## config.mk

```make
export PLATFORM = asap7
export DESIGN_NAME = regfile_wb_arbiter_flat
export DESIGN_NICKNAME = d
export VERILOG_FILES = /design/src/rtl/regfile_wb_arbiter_if.sv /design/src/rtl/regfile_wb_arbiter.sv /design/src/flat_wrapper.sv
export SDC_FILE = /design/constraint.sdc
export NUM_CORES = 1
export LEC_CHECK = 0
export ABC_AREA = 1
export BUFFER_PORTS_ARGS = -buffer_cell BUFx2_ASAP7_75t_R
export CAP_MARGIN = 25
export CORE_ASPECT_RATIO = 1.1
export CORE_MARGIN = 2
export CORE_UTILIZATION = 50
export CORNER = TC
export DETAILED_ROUTE_END_ITERATION = 10
export PLACE_DENSITY = 0.77
export SLEW_MARGIN = 40
export SYNTH_ARGS = -nofsm -noshare
export SYNTH_HDL_FRONTEND = slang
export SYNTH_SLANG_ARGS = --single-unit
```

## constraint.sdc

```tcl
# times in ps, capacitances in fF
create_clock -name clk -period 993 [get_ports clk]
set_clock_uncertainty 15 [all_clocks]
set_input_delay 198.6 -clock clk [delete_from_list [all_inputs] [get_ports clk]]
set_output_delay 198.6 -clock clk [all_outputs]
set_load 5 [all_outputs]
```

## src/rtl/regfile_wb_arbiter_if.sv

```systemverilog
// Write-back arbiter bus: requester handshakes, reservations,
// scoreboard status and the register-file write port.
interface regfile_wb_arbiter_if #(
  parameter int NREQ = 3
);
  logic [NREQ-1:0]    req_valid;
  logic [4*NREQ-1:0]  req_rd;
  logic [32*NREQ-1:0] req_data;
  logic [NREQ-1:0]    req_ready;
  logic               reserve_valid;
  logic [3:0]         reserve_rd;
  logic               reserve_ready;
  logic [15:0]        busy;
  logic               wb_we;
  logic [3:0]         wb_rd;
  logic [31:0]        wb_data;
  logic               err_r15;
  logic               err_unres;

  modport master (
    output req_valid, req_rd, req_data,
    output reserve_valid, reserve_rd,
    input  req_ready, reserve_ready, busy,
    input  wb_we, wb_rd, wb_data,
    input  err_r15, err_unres
  );

  modport slave (
    input  req_valid, req_rd, req_data,
    input  reserve_valid, reserve_rd,
    output req_ready, reserve_ready, busy,
    output wb_we, wb_rd, wb_data,
    output err_r15, err_unres
  );
endinterface

```

## src/rtl/regfile_wb_arbiter.sv

```systemverilog
// Round-robin write-back arbiter for the shared register-file
// write port, with per-register pending-write counters.
module regfile_wb_arbiter #(
  parameter int NREQ  = 3,
  parameter int CNT_W = 2
) (
  input logic clk,
  input logic rst_n,
  regfile_wb_arbiter_if.slave bus
);

  localparam int PW = (NREQ > 1) ? $clog2(NREQ) : 1;
  localparam logic [CNT_W-1:0] CMAX = '1;
  localparam logic [3:0] R15 = 4'd15;

  logic [PW-1:0]    ptr_q, ptr_d;
  logic [CNT_W-1:0] cnt_q [16];
  logic [CNT_W-1:0] cnt_d [16];

  logic [NREQ-1:0] gnt;
  logic [PW-1:0]   gidx;
  logic            xfer;
  logic [3:0]      xrd;
  logic [31:0]     xdata;
  logic            wr_ok;
  logic            res_ok;
  logic            res_r15;
  logic            xfer_r15;
  logic [15:0]     busy_w;

  logic            wb_we_q;
  logic [3:0]      wb_rd_q;
  logic [31:0]     wb_data_q;
  logic            err_r15_q;
  logic            err_unres_q;

  // First valid requester scanning from ptr, wrapping modulo NREQ
  always_comb begin
    xfer = 1'b0;
    gidx = '0;
    for (int k = 0; k < NREQ; k++) begin
      int idx;
      idx = int'(ptr_q) + k;
      if (idx >= NREQ) idx = idx - NREQ;
      if (!xfer && bus.req_valid[idx]) begin
        xfer = 1'b1;
        gidx = PW'(idx);
      end
    end
    gnt = '0;
    if (xfer) gnt[gidx] = 1'b1;
  end

  assign xrd      = bus.req_rd[int'(gidx)*4 +: 4];
  assign xdata    = bus.req_data[int'(gidx)*32 +: 32];
  assign wr_ok    = xfer && (xrd != R15);
  assign xfer_r15 = xfer && (xrd == R15);
  assign res_r15  = bus.reserve_valid &&
                    (bus.reserve_rd == R15);

  // A same-cycle write to the reserved rd frees a slot, so a
  // saturated counter can still take the reservation.
  assign res_ok = bus.reserve_valid &&
                  (bus.reserve_rd != R15) &&
                  ((cnt_q[bus.reserve_rd] != CMAX) ||
                   (wr_ok && (xrd == bus.reserve_rd)));

  assign bus.req_ready     = gnt;
  assign bus.reserve_ready = res_ok;

  // Pointer advances past the granted requester
  always_comb begin
    ptr_d = ptr_q;
    if (xfer) begin
      if (gidx == PW'(NREQ - 1)) ptr_d = '0;
      else                       ptr_d = gidx + 1'b1;
    end
  end

  // Counter update: +1 on reserve, -1 on write, hold on both
  always_comb begin
    for (int r = 0; r < 16; r++) begin
      logic inc;
      logic dec;
      inc = res_ok && (bus.reserve_rd == 4'(r));
      dec = wr_ok && (xrd == 4'(r));
      cnt_d[r] = cnt_q[r];
      if (inc && !dec) begin
        cnt_d[r] = cnt_q[r] + 1'b1;
      end else if (dec && !inc && (cnt_q[r] != '0)) begin
        cnt_d[r] = cnt_q[r] - 1'b1;
      end
    end
  end

  // Busy flags straight from the registered counters
  always_comb begin
    for (int r = 0; r < 16; r++) busy_w[r] = |cnt_q[r];
    busy_w[15] = 1'b0;
  end

  assign bus.busy = busy_w;

  // Arbiter pointer and scoreboard counters
  always_ff @(posedge clk or negedge rst_n) begin
    if (!rst_n) begin
      ptr_q <= '0;
      for (int r = 0; r < 16; r++) cnt_q[r] <= '0;
    end else begin
      ptr_q <= ptr_d;
      for (int r = 0; r < 16; r++) cnt_q[r] <= cnt_d[r];
    end
  end

  // Registered write port and error pulses
  always_ff @(posedge clk or negedge rst_n) begin
    if (!rst_n) begin
      wb_we_q     <= 1'b0;
      wb_rd_q     <= '0;
      wb_data_q   <= '0;
      err_r15_q   <= 1'b0;
      err_unres_q <= 1'b0;
    end else begin
      wb_we_q     <= wr_ok;
      err_r15_q   <= xfer_r15 || res_r15;
      err_unres_q <= wr_ok && (cnt_q[xrd] == '0);
      if (wr_ok) begin
        wb_rd_q   <= xrd;
        wb_data_q <= xdata;
      end
    end
  end

  assign bus.wb_we     = wb_we_q;
  assign bus.wb_rd     = wb_rd_q;
  assign bus.wb_data   = wb_data_q;
  assign bus.err_r15   = err_r15_q;
  assign bus.err_unres = err_unres_q;

endmodule

```

## src/flat_wrapper.sv

```systemverilog
// flat-port wrapper written by rule: the top's interface ports become plain ports
module regfile_wb_arbiter_flat 
#(
  parameter int NREQ  = 3,
  parameter int CNT_W = 2
)
  (clk, rst_n, bus_req_valid, bus_req_rd, bus_req_data, bus_reserve_valid, bus_reserve_rd, bus_req_ready, bus_reserve_ready, bus_busy, bus_wb_we, bus_wb_rd, bus_wb_data, bus_err_r15, bus_err_unres);
  regfile_wb_arbiter_if #(.NREQ(NREQ)) bus_i ();
  input logic clk;
  input logic rst_n;
  input wire logic [$bits(bus_i.req_valid)-1:0] bus_req_valid;
  input wire logic [$bits(bus_i.req_rd)-1:0] bus_req_rd;
  input wire logic [$bits(bus_i.req_data)-1:0] bus_req_data;
  input wire logic [$bits(bus_i.reserve_valid)-1:0] bus_reserve_valid;
  input wire logic [$bits(bus_i.reserve_rd)-1:0] bus_reserve_rd;
  output wire logic [$bits(bus_i.req_ready)-1:0] bus_req_ready;
  output wire logic [$bits(bus_i.reserve_ready)-1:0] bus_reserve_ready;
  output wire logic [$bits(bus_i.busy)-1:0] bus_busy;
  output wire logic [$bits(bus_i.wb_we)-1:0] bus_wb_we;
  output wire logic [$bits(bus_i.wb_rd)-1:0] bus_wb_rd;
  output wire logic [$bits(bus_i.wb_data)-1:0] bus_wb_data;
  output wire logic [$bits(bus_i.err_r15)-1:0] bus_err_r15;
  output wire logic [$bits(bus_i.err_unres)-1:0] bus_err_unres;
  assign bus_i.req_valid = bus_req_valid;
  assign bus_i.req_rd = bus_req_rd;
  assign bus_i.req_data = bus_req_data;
  assign bus_i.reserve_valid = bus_reserve_valid;
  assign bus_i.reserve_rd = bus_reserve_rd;
  assign bus_req_ready = bus_i.req_ready;
  assign bus_reserve_ready = bus_i.reserve_ready;
  assign bus_busy = bus_i.busy;
  assign bus_wb_we = bus_i.wb_we;
  assign bus_wb_rd = bus_i.wb_rd;
  assign bus_wb_data = bus_i.wb_data;
  assign bus_err_r15 = bus_i.err_r15;
  assign bus_err_unres = bus_i.err_unres;
  regfile_wb_arbiter #(.NREQ(NREQ), .CNT_W(CNT_W)) u_core (.clk(clk), .rst_n(rst_n), .bus(bus_i));
endmodule
```

==> results.yml, run 1 <==
outcome:
  outcome: "finished clean"
global_routing:
  grt_pass1_vias: 6307
  grt_pass1_wl_mm: 3.33
  grt_max_degree: 73
  grt_usage: 0.0884
  overflow: 0
critical_path:
  slowest_delay_ps: 55
  r2r_end: "u_core.cnt_q[2]"
  crit_chain: "BUFx2 -> INVx1 -> OR4x1 -> NAND2x1 -> NOR2x2 -> INVx2 -> AOI21x1 -> AOI21x1 -> XOR2x2 -> NAND2x1 -> NOR2x1 -> AOI21x1 -> NOR2x2 -> BUFx2"
  startpoint: "bus_req_valid[2]"
  slowest_stage: "AOI21x1"
  worst-path-max-fanout: 38
  r2r-start: "u_core.ptr_q[1]"
  path_buf_inv: 4
  cp.required_ps: 779
  cp_num_cells: 14
  arrival_ps: 647
  r2r_cells: 17
  regToRegSetupSlack_ps: 342
  critPathTopFamily: "simple AND/OR/NAND/NOR gates"
  end_kind: "primary output"
  worstSetupEndpoint: "bus_reserve_ready"
  crit_path_start_kind: "input pin"
  crit_top_cell: "AOI21x1"
  critical_path_class: "input pin to primary output"
sta:
  min_period_ps: 861
  setup_viol: 0
  slew_headroom: 0.573
  fmax_ghz: 1.16
  hold_violations: 0
  fin_hold_ws_ps: 45.2
  drv_slew: 0
  min_period_over_period: 0.867
  setup-tns-final_ps: 0
  rsz0062_at_grt: "false"
  worst_pin_slew_ps: 137
floorplan:
  fp.dieW_um: 16.5
  rows: 50
  io_pins: 177
  start_util: 0.511
  core_um2: 167
  die_h_um: 17.7
  dieArea_um2: 291
synthesis:
  yosysSeqAreaShare: 0.315
  synth_comb_area_leader: "compound AO/OA/AOI/OAI gates"
  yosysUniqueCellTypes: 34
  synthXorXnorAreaFrac: 0.0443
  synth-simple-area-share: 0.245
  synth-seq-cells: 71
  synthAdderAreaFrac: 0
  syn_area_per_cell_um2: 0.122
  synth_compound_area_frac: 0.288
  yosysWarnings: 1
  synth_area_um2: 85.3
  syn_inst: 702
final_layout:
  fillerInstances: 926
  multi_input_area_um2: 49.3
  layout-drive-gt1-share: 0.329
  fin_nets: 1048
  finalInstanceArea_um2: 105
  final_util: 0.626
  seq_area_um2: 26.9
  diodes: 0
  area_growth_syn_to_layout_pct: 22.6
clock_tree:
  root_buffer: "BUFx4"
  htree_levels: 3
  clk_path_buf_depth: 2
  clock-sinks: 71
  holdBufCountCts: 0
  cts_made_buffers: 9
  clk_pin_slew_ps: 23
  ctsResizeCount: 0
  cts_setup_buffers: 0
  cts_tree: "built"
  clk_latency_ps: 65
place:
  routabilityCongestion: 0.574
  port_buffers: 175
  dp_hpwl_mm: 1.72
  dpl_cell_area_um2: 101
routing:
  wl_m4_um: 307
  first_pass_iters: 4
  via_per_inst: 6.79
  vias: 7032
  drt_iter0_drc: 157
  wl_per_cell_um: 2.12
  drc: 0
  routed_wl_mm: 2.19
  drt-m2-wl_um: 825
  ant_nets: 0
  wl_m3_um: 967
power:
  leakage_nw: 73.2
  power.density_nw_per_um2: 7170
  peakVddDrop_mv: 1.72
min_path:
  min_path_type: "register to register"
job:
  maxCapViolations: 0
[layout make-up]
cell class              instances  area share
clock buffers                  13      0.0153
flip-flops and latches         71       0.257
clock inverters                 3     0.00251
repair buffers                185       0.140
multi-input cells             459       0.471
tie cells                      72      0.0301
inverters                     132      0.0562
well taps                     100      0.0279
[power by group]
group	internal (mW)	leakage (nW)	switching (mW)	total (mW)
sequential	0.152	12.5	0.0411	0.193
clock	0.0313	2.37	0.0320	0.0634
combinational	0.206	58.4	0.287	0.493
total	0.389	73.2	0.360	0.749
[Yosys cell counts, drive strengths merged]
cell / count / share of area
OAI21: 16 / 0.022
TIELO: 1 / 0.00051
OR3: 1 / 0.0010
AOI21: 28 / 0.038
AND2: 24 / 0.025
NOR2: 65 / 0.069
AO21: 74 / 0.076
INV: 132 / 0.069
AO32: 1 / 0.0014
AO221: 6 / 0.010
AO22: 44 / 0.068
NAND2: 65 / 0.070
AND5: 1 / 0.0034
DFFASRHQN: 71 / 0.32
OR5: 1 / 0.0014
BUF: 38 / 0.037
AND3: 29 / 0.030
OA21: 36 / 0.043
OAI22: 3 / 0.0051
NOR3: 2 / 0.0038
NAND3: 21 / 0.039
TIEHI: 1 / 0.00051
OA211: 16 / 0.022
XOR2: 23 / 0.044
OR4: 2 / 0.0024
AOI221: 1 / 0.0024
[routing by layer]
layer,global-route usage,part of all wire,vias up
M1,-,-,2678
M2,0.206,0.38,3760
M3,0.162,0.44,508
M4,0.0375,0.14,86
M5,0.0298,0.042,0
M6,0,0,0
M7,0,0,-
[cells by family (layout without fill, tap and decap cells)]
group	after synthesis	count (layout)
compound gates	225	225
xor+xnor	23	23
buf+inv	170	333
flops	71	71
other cells	2	72
simple gates	211	211
[worst min-delay path by stage]
stage | start | cells past startpoint | slack (ps) | endpoint
after floorplan | u_core.bus.wb_rd[3] | 1 | 41 | u_core.bus.wb_rd[3]
after global placement | u_core.bus.wb_rd[3] | 1 | 45 | u_core.bus.wb_rd[3]
after detailed placement | u_core.bus.wb_rd[3] | 1 | 46 | u_core.bus.wb_rd[3]
after CTS | u_core.bus.wb_rd[3] | 1 | 45 | u_core.bus.wb_rd[3]
after global routing | u_core.bus.wb_rd[3] | 1 | 47 | u_core.bus.wb_rd[3]
final | u_core.bus.wb_rd[3] | 1 | 45 | u_core.bus.wb_rd[3]
[through the flow]
step           power, mW  cells  worst slack (ps)
2_1_floorplan      0.604    772               251
3_3_place_gp       0.682   1015               135
3_5_place_dp       0.683   1015               132
4_1_cts            0.747   1031               130
5_1_grt            0.779   1035               114
6_report           0.749   1035               132
[state kept, by name, indices dropped and copies added (netlist names)]
register              cells
u_core.bus.wb_rd          4
u_core.bus.err_unres      1
u_core.bus.wb_data       32
u_core.bus.wb_we          1
u_core.ptr_q              2
u_core.bus.err_r15        1
u_core.cnt_q             30
[placed cells by master (no fill, tap or decap), types with 2 or more instances in the layout]
| cell type | instances |
|---|---|
| AND2x2 | 24 |
| AND3x1 | 29 |
| AO21x1 | 74 |
| AO221x1 | 6 |
| AO22x1 | 44 |
| AOI21x1 | 28 |
| BUFx10 | 3 |
| BUFx16f | 4 |
| BUFx2 | 176 |
| BUFx3 | 4 |
| BUFx4 | 11 |
| DFFASRHQNx1 | 71 |
| INVx1 | 128 |
| INVx2 | 2 |
| INVx3 | 2 |
| INVx4 | 2 |
| NAND2x1 | 60 |
| NAND2x2 | 5 |
| NAND3x1 | 21 |
| NOR2x1 | 61 |
| NOR2x2 | 4 |
| NOR3x1 | 2 |
| OA211x2 | 16 |
| OA21x2 | 36 |
| OAI21x1 | 16 |
| OAI22x1 | 3 |
| OR4x1 | 2 |
| TIEHIx1 | 71 |
| XOR2x1 | 6 |
| XOR2x2 | 17 |
Power figures use the tool's default switching activity.
==> run 2, diff against run 1 <==
Settings changed: CORE_ASPECT_RATIO 1.1 to unset, CORE_MARGIN 2 to unset.
==> run 2 against run 1 <==
Net effect:
- critical path depth rose by 2
- critical endpoint unchanged
- critical path type unchanged
- global-route usage increased by 2.1 points
- core utilization decreased by 0.78 points
- sequential power about the same
- register-to-register slack worse by 38 ps
- via count down 0.37%
==> results.yml, run 2 (same netlist as run 1, synthesis figures left out) <==
routing:
  drt-m2-wl_um: 743
  wl_per_cell_um: 1.96
  first_pass_iters: 4
  drc: 0
  routed_wl_mm: 2.02
  drt_iter0_drc: 289
  vias: 7006
  wl_m4_um: 201
  ant_nets: 0
  wl_m3_um: 950
  via_per_inst: 6.80
global_routing:
  grt_pass1_vias: 6397
  overflow: 0
  grt_pass1_wl_mm: 3.19
  grt_usage: 0.109
  grt_max_degree: 73
outcome:
  outcome: "finished clean"
place:
  dp_hpwl_mm: 1.54
  routabilityCongestion: 0.567
  port_buffers: 175
clock_tree:
  clock-sinks: 71
  clk_pin_slew_ps: 23
  cts_tree: "built"
  cts_setup_buffers: 0
  cts_made_buffers: 9
  ctsResizeCount: 0
  clk_latency_ps: 64
  htree_levels: 3
  root_buffer: "BUFx4"
  clk_path_buf_depth: 2
  holdBufCountCts: 0
final_layout:
  final_cell_mix: "177 x BUFx2, 128 x INVx1, 74 x AO21x1"
  fillerInstances: 984
  layout-drive-gt1-share: 0.329
  largest_reg_flops: 32
  layout_commonest_cell: "BUFx2"
  fin_nets: 1048
  diodes: 0
  area_growth_syn_to_layout_pct: 22.3
critical_path:
  worst-path-max-fanout: 17
  cp.required_ps: 779
  arrival_ps: 686
  end_kind: "primary output"
  regToRegSetupSlack_ps: 304
  critical_path_class: "input pin to primary output"
  crit_path_start_kind: "input pin"
sta:
  min_period_ps: 900
  setup_viol: 0
  slew_headroom: 0.556
  fmax_ghz: 1.11
  hold_violations: 0
  setup-tns-final_ps: 0
  rsz0062_at_grt: "false"
  worst_pin_slew_ps: 142
  fin_hold_ws_ps: 47.5
  min_period_over_period: 0.906
  drv_slew: 0
power:
  leakage_nw: 73.0
  peakVddDrop_mv: 2.02
  power.density_nw_per_um2: 7130
min_path:
  min_path_type: "register to register"
job:
  maxCapViolations: 0
floorplan:
  io_pins: 177
  dieArea_um2: 227
  die_h_um: 15.1
  start_util: 0.506
  core_um2: 169
  fp.dieW_um: 15.1
  rows: 48
-- run 2: area by class of cell --
type	count	area, um2	share of cell area
sequential	71	26.9	0.258
tap	96	2.80	0.0268
inverter	132	5.88	0.0563
multi-input combinational	459	49.3	0.472
tie	72	3.15	0.0302
clock inverter	2	0.160	0.00154
clock buffer	14	1.59	0.0152
timing repair buffer	185	14.6	0.140
-- run 2: worst max-delay path, cell delays in order --
cell	delay (ps)
BUFx2	20
INVx1	18
NOR3x1	17
NOR2x1	16
NAND2x1	15
NAND3x1	15
NAND3x1	67
INVx1	50
NAND2x1	26
AOI21x1	43
XOR2x2	45
NAND2x1	13
NOR2x1	12
AOI21x1	24
NOR2x2	50
BUFx2	48
-- run 2: where the power goes --
group | total [mW] | switching, mW | internal, mW
Clock | 0.0588 | 0.0297 | 0.0291
Combinational | 0.492 | 0.286 | 0.206
Sequential | 0.193 | 0.0416 | 0.152
Total | 0.744 | 0.357 | 0.387
-- run 2: routing by layer --
layer / up-vias / global-route usage / share of wire
M5: 2 / 0.0478 / 0.060
M3: 478 / 0.209 / 0.47
M1: 2677 / - / -
M2: 3719 / 0.255 / 0.37
M7: - / 0 / 0
M4: 130 / 0.0245 / 0.10
M6: 0 / 0 / 0
-- run 2: worst paths after layout --
path | start | to | cells after the start
max in group asynchronous | rst_n | u_core.bus.wb_data[27] | 4
hold reg to reg | u_core.cnt_q[17] | u_core.cnt_q[17] | 1
setup / recovery | bus_req_valid[2] | bus_reserve_ready | 16
hold / removal | u_core.cnt_q[17] | u_core.cnt_q[17] | 1
setup reg to reg | u_core.ptr_q[1] | u_core.cnt_q[30] | 20
min in group asynchronous | rst_n | u_core.cnt_q[12] | 2
-- run 2: through the flow --
step | std cells | worst slack [ps] | utilization | area [um2] | total power, mW
after detailed placement | 1011 | 94.1 | 0.601 | 101 | 0.681
after CTS | 1027 | 93.5 | 0.611 | 103 | 0.739
after global placement | 1011 | 102 | 0.600 | 101 | 0.679
after global routing | 1031 | 66.4 | 0.619 | 104 | 0.773
after floorplan | 772 | 251 | - | 88.4 | 0.604
final | 1031 | 93.1 | 0.619 | 104 | 0.744
==> run 3, diff against run 2 <==
Settings changed: CORE_UTILIZATION 50 to 30, PLACE_DENSITY 0.77 to unset, SETUP_SLACK_MARGIN set to 5.0, SKIP_CTS_REPAIR_TIMING set to 1.
==> run 3 against run 2 <==
Net effect:
- die area is 57% higher
- sequential power hardly changed
- clock power is 7.0% higher
- non-clock buffer count stayed put
- sequential cell count stayed put
- first-iteration DRC count is 62% lower
- critical path depth is 2 lower
- routed wire length is 11% higher
- power is 1.0% higher
- combinational power is 0.8% higher
- critical endpoint unchanged
- largest cell class unchanged
- largest power group unchanged
==> results.yml, run 3 (same netlist as run 1, synthesis figures left out) <==
outcome:
  outcome: "finished clean"
floorplan:
  fp.dieW_um: 18.9
  die_h_um: 18.9
  core_um2: 281
  rows: 62
  dieArea_um2: 356
  io_pins: 177
  start_util: 0.303
critical_path:
  crit_top_cell: "AOI21x1"
  r2r_cells: 18
  cp.required_ps: 779
  worst-path-max-fanout: 38
  slowest_stage: "AOI21x1"
  critical_path_class: "input pin to primary output"
  slowest_delay_ps: 56
  end_kind: "primary output"
  crit_chain: "BUFx2 -> INVx1 -> OR4x1 -> NAND2x1 -> NOR2x2 -> INVx2 -> AOI21x1 -> AOI21x1 -> XOR2x2 -> NAND2x1 -> NOR2x1 -> AOI21x1 -> NOR2x2 -> BUFx2"
  cp_num_cells: 14
  arrival_ps: 645
  crit_path_start_kind: "input pin"
  critPathTopFamily: "simple AND/OR/NAND/NOR gates"
  path_buf_inv: 4
final_layout:
  stdcell_count: 1058
  area_growth_syn_to_layout_pct: 23.5
  layout-drive-gt1-share: 0.329
  multi_input_area_um2: 49.3
  layout_commonest_cell: "BUFx2"
  diodes: 0
  largest_reg_flops: 32
  seq_area_um2: 26.9
  finalInstanceArea_um2: 105
  final_cell_mix: "175 x BUFx2, 128 x INVx1, 74 x AO21x1"
  fin_nets: 1048
  fillerInstances: 1480
power:
  peakVddDrop_mv: 1.41
  power.density_nw_per_um2: 7130
  leakage_nw: 73.5
global_routing:
  grt_pass1_vias: 6268
  overflow: 0
  grt_pass1_wl_mm: 3.42
  grt_max_degree: 73
  grt_usage: 0.0752
routing:
  drc: 0
  ant_nets: 0
  first_pass_iters: 4
  routed_wl_mm: 2.23
  via_per_inst: 6.65
  vias: 7031
  wl_per_cell_um: 2.11
  drt_iter0_drc: 109
sta:
  min_period_ps: 859
  fin_hold_ws_ps: 47.0
  min_period_over_period: 0.865
  worst_pin_slew_ps: 137
  slew_headroom: 0.571
  hold_violations: 0
  setup_viol: 0
  rsz0062_at_grt: "false"
  fmax_ghz: 1.16
  setup-tns-final_ps: 0
  drv_slew: 0
clock_tree:
  cts_tree: "built"
  clock-sinks: 71
  cts_made_buffers: 9
  clk_pin_slew_ps: 24
  root_buffer: "BUFx4"
  clk_path_buf_depth: 2
  htree_levels: 3
  clk_latency_ps: 65
place:
  dp_hpwl_mm: 1.69
  routabilityCongestion: 0.560
  dp.cells: 1038
  dpl_cell_area_um2: 102
  port_buffers: 175
min_path:
  hold_depth: 1
  min_path_type: "register to register"
job:
  maxCapViolations: 0
run 3: where the power goes:
group          leakage (nW)  internal, mW  switching [mW]
registers              12.5         0.152          0.0412
logic                  58.6         0.206           0.290
clock network          2.33        0.0305          0.0324
run 3: layer usage:
layer | GRT usage | wire length (um)
M2 | 0.191 | 967
M3 | 0.133 | 958
M4 | 0.0235 | 234
M5 | 0.0218 | 70
M6 | 0 | 0
M7 | 0 | 0
run 3: final cells by class:
| cell class | instances | share of cell area |
|---|---|---|
| Timing Repair Buffer | 185 | 0.140 |
| Inverter | 132 | 0.0558 |
| Tap cell | 124 | 0.0343 |
| Clock buffer | 12 | 0.0145 |
| Multi-Input combinational cell | 459 | 0.467 |
| Clock inverter | 3 | 0.00263 |
| Tie cell | 72 | 0.0299 |
| Sequential cell | 71 | 0.255 |
run 3: worst paths after layout:
check	from	endpoint	slack, ps
min in group asynchronous	rst_n	u_core.bus.wb_data[5]	124
worst max register to register	u_core.ptr_q[0]	u_core.cnt_q[20]	348
worst max-delay path	bus_req_valid[2]	bus_reserve_ready	134
worst min-delay path	u_core.cnt_q[19]	u_core.cnt_q[19]	47
worst min register to register	u_core.cnt_q[19]	u_core.cnt_q[19]	47
max in group asynchronous	rst_n	u_core.cnt_q[11]	724
run 3: stage by stage:
step / setup WS, ps / util / total power [mW]
2_1_floorplan: 251 / - / 0.604
3_3_place_gp: 132 / 0.363 / 0.686
3_5_place_dp: 131 / 0.363 / 0.685
4_1_cts: 130 / 0.369 / 0.750
5_1_grt: 111 / 0.375 / 0.783
6_report: 134 / 0.375 / 0.752
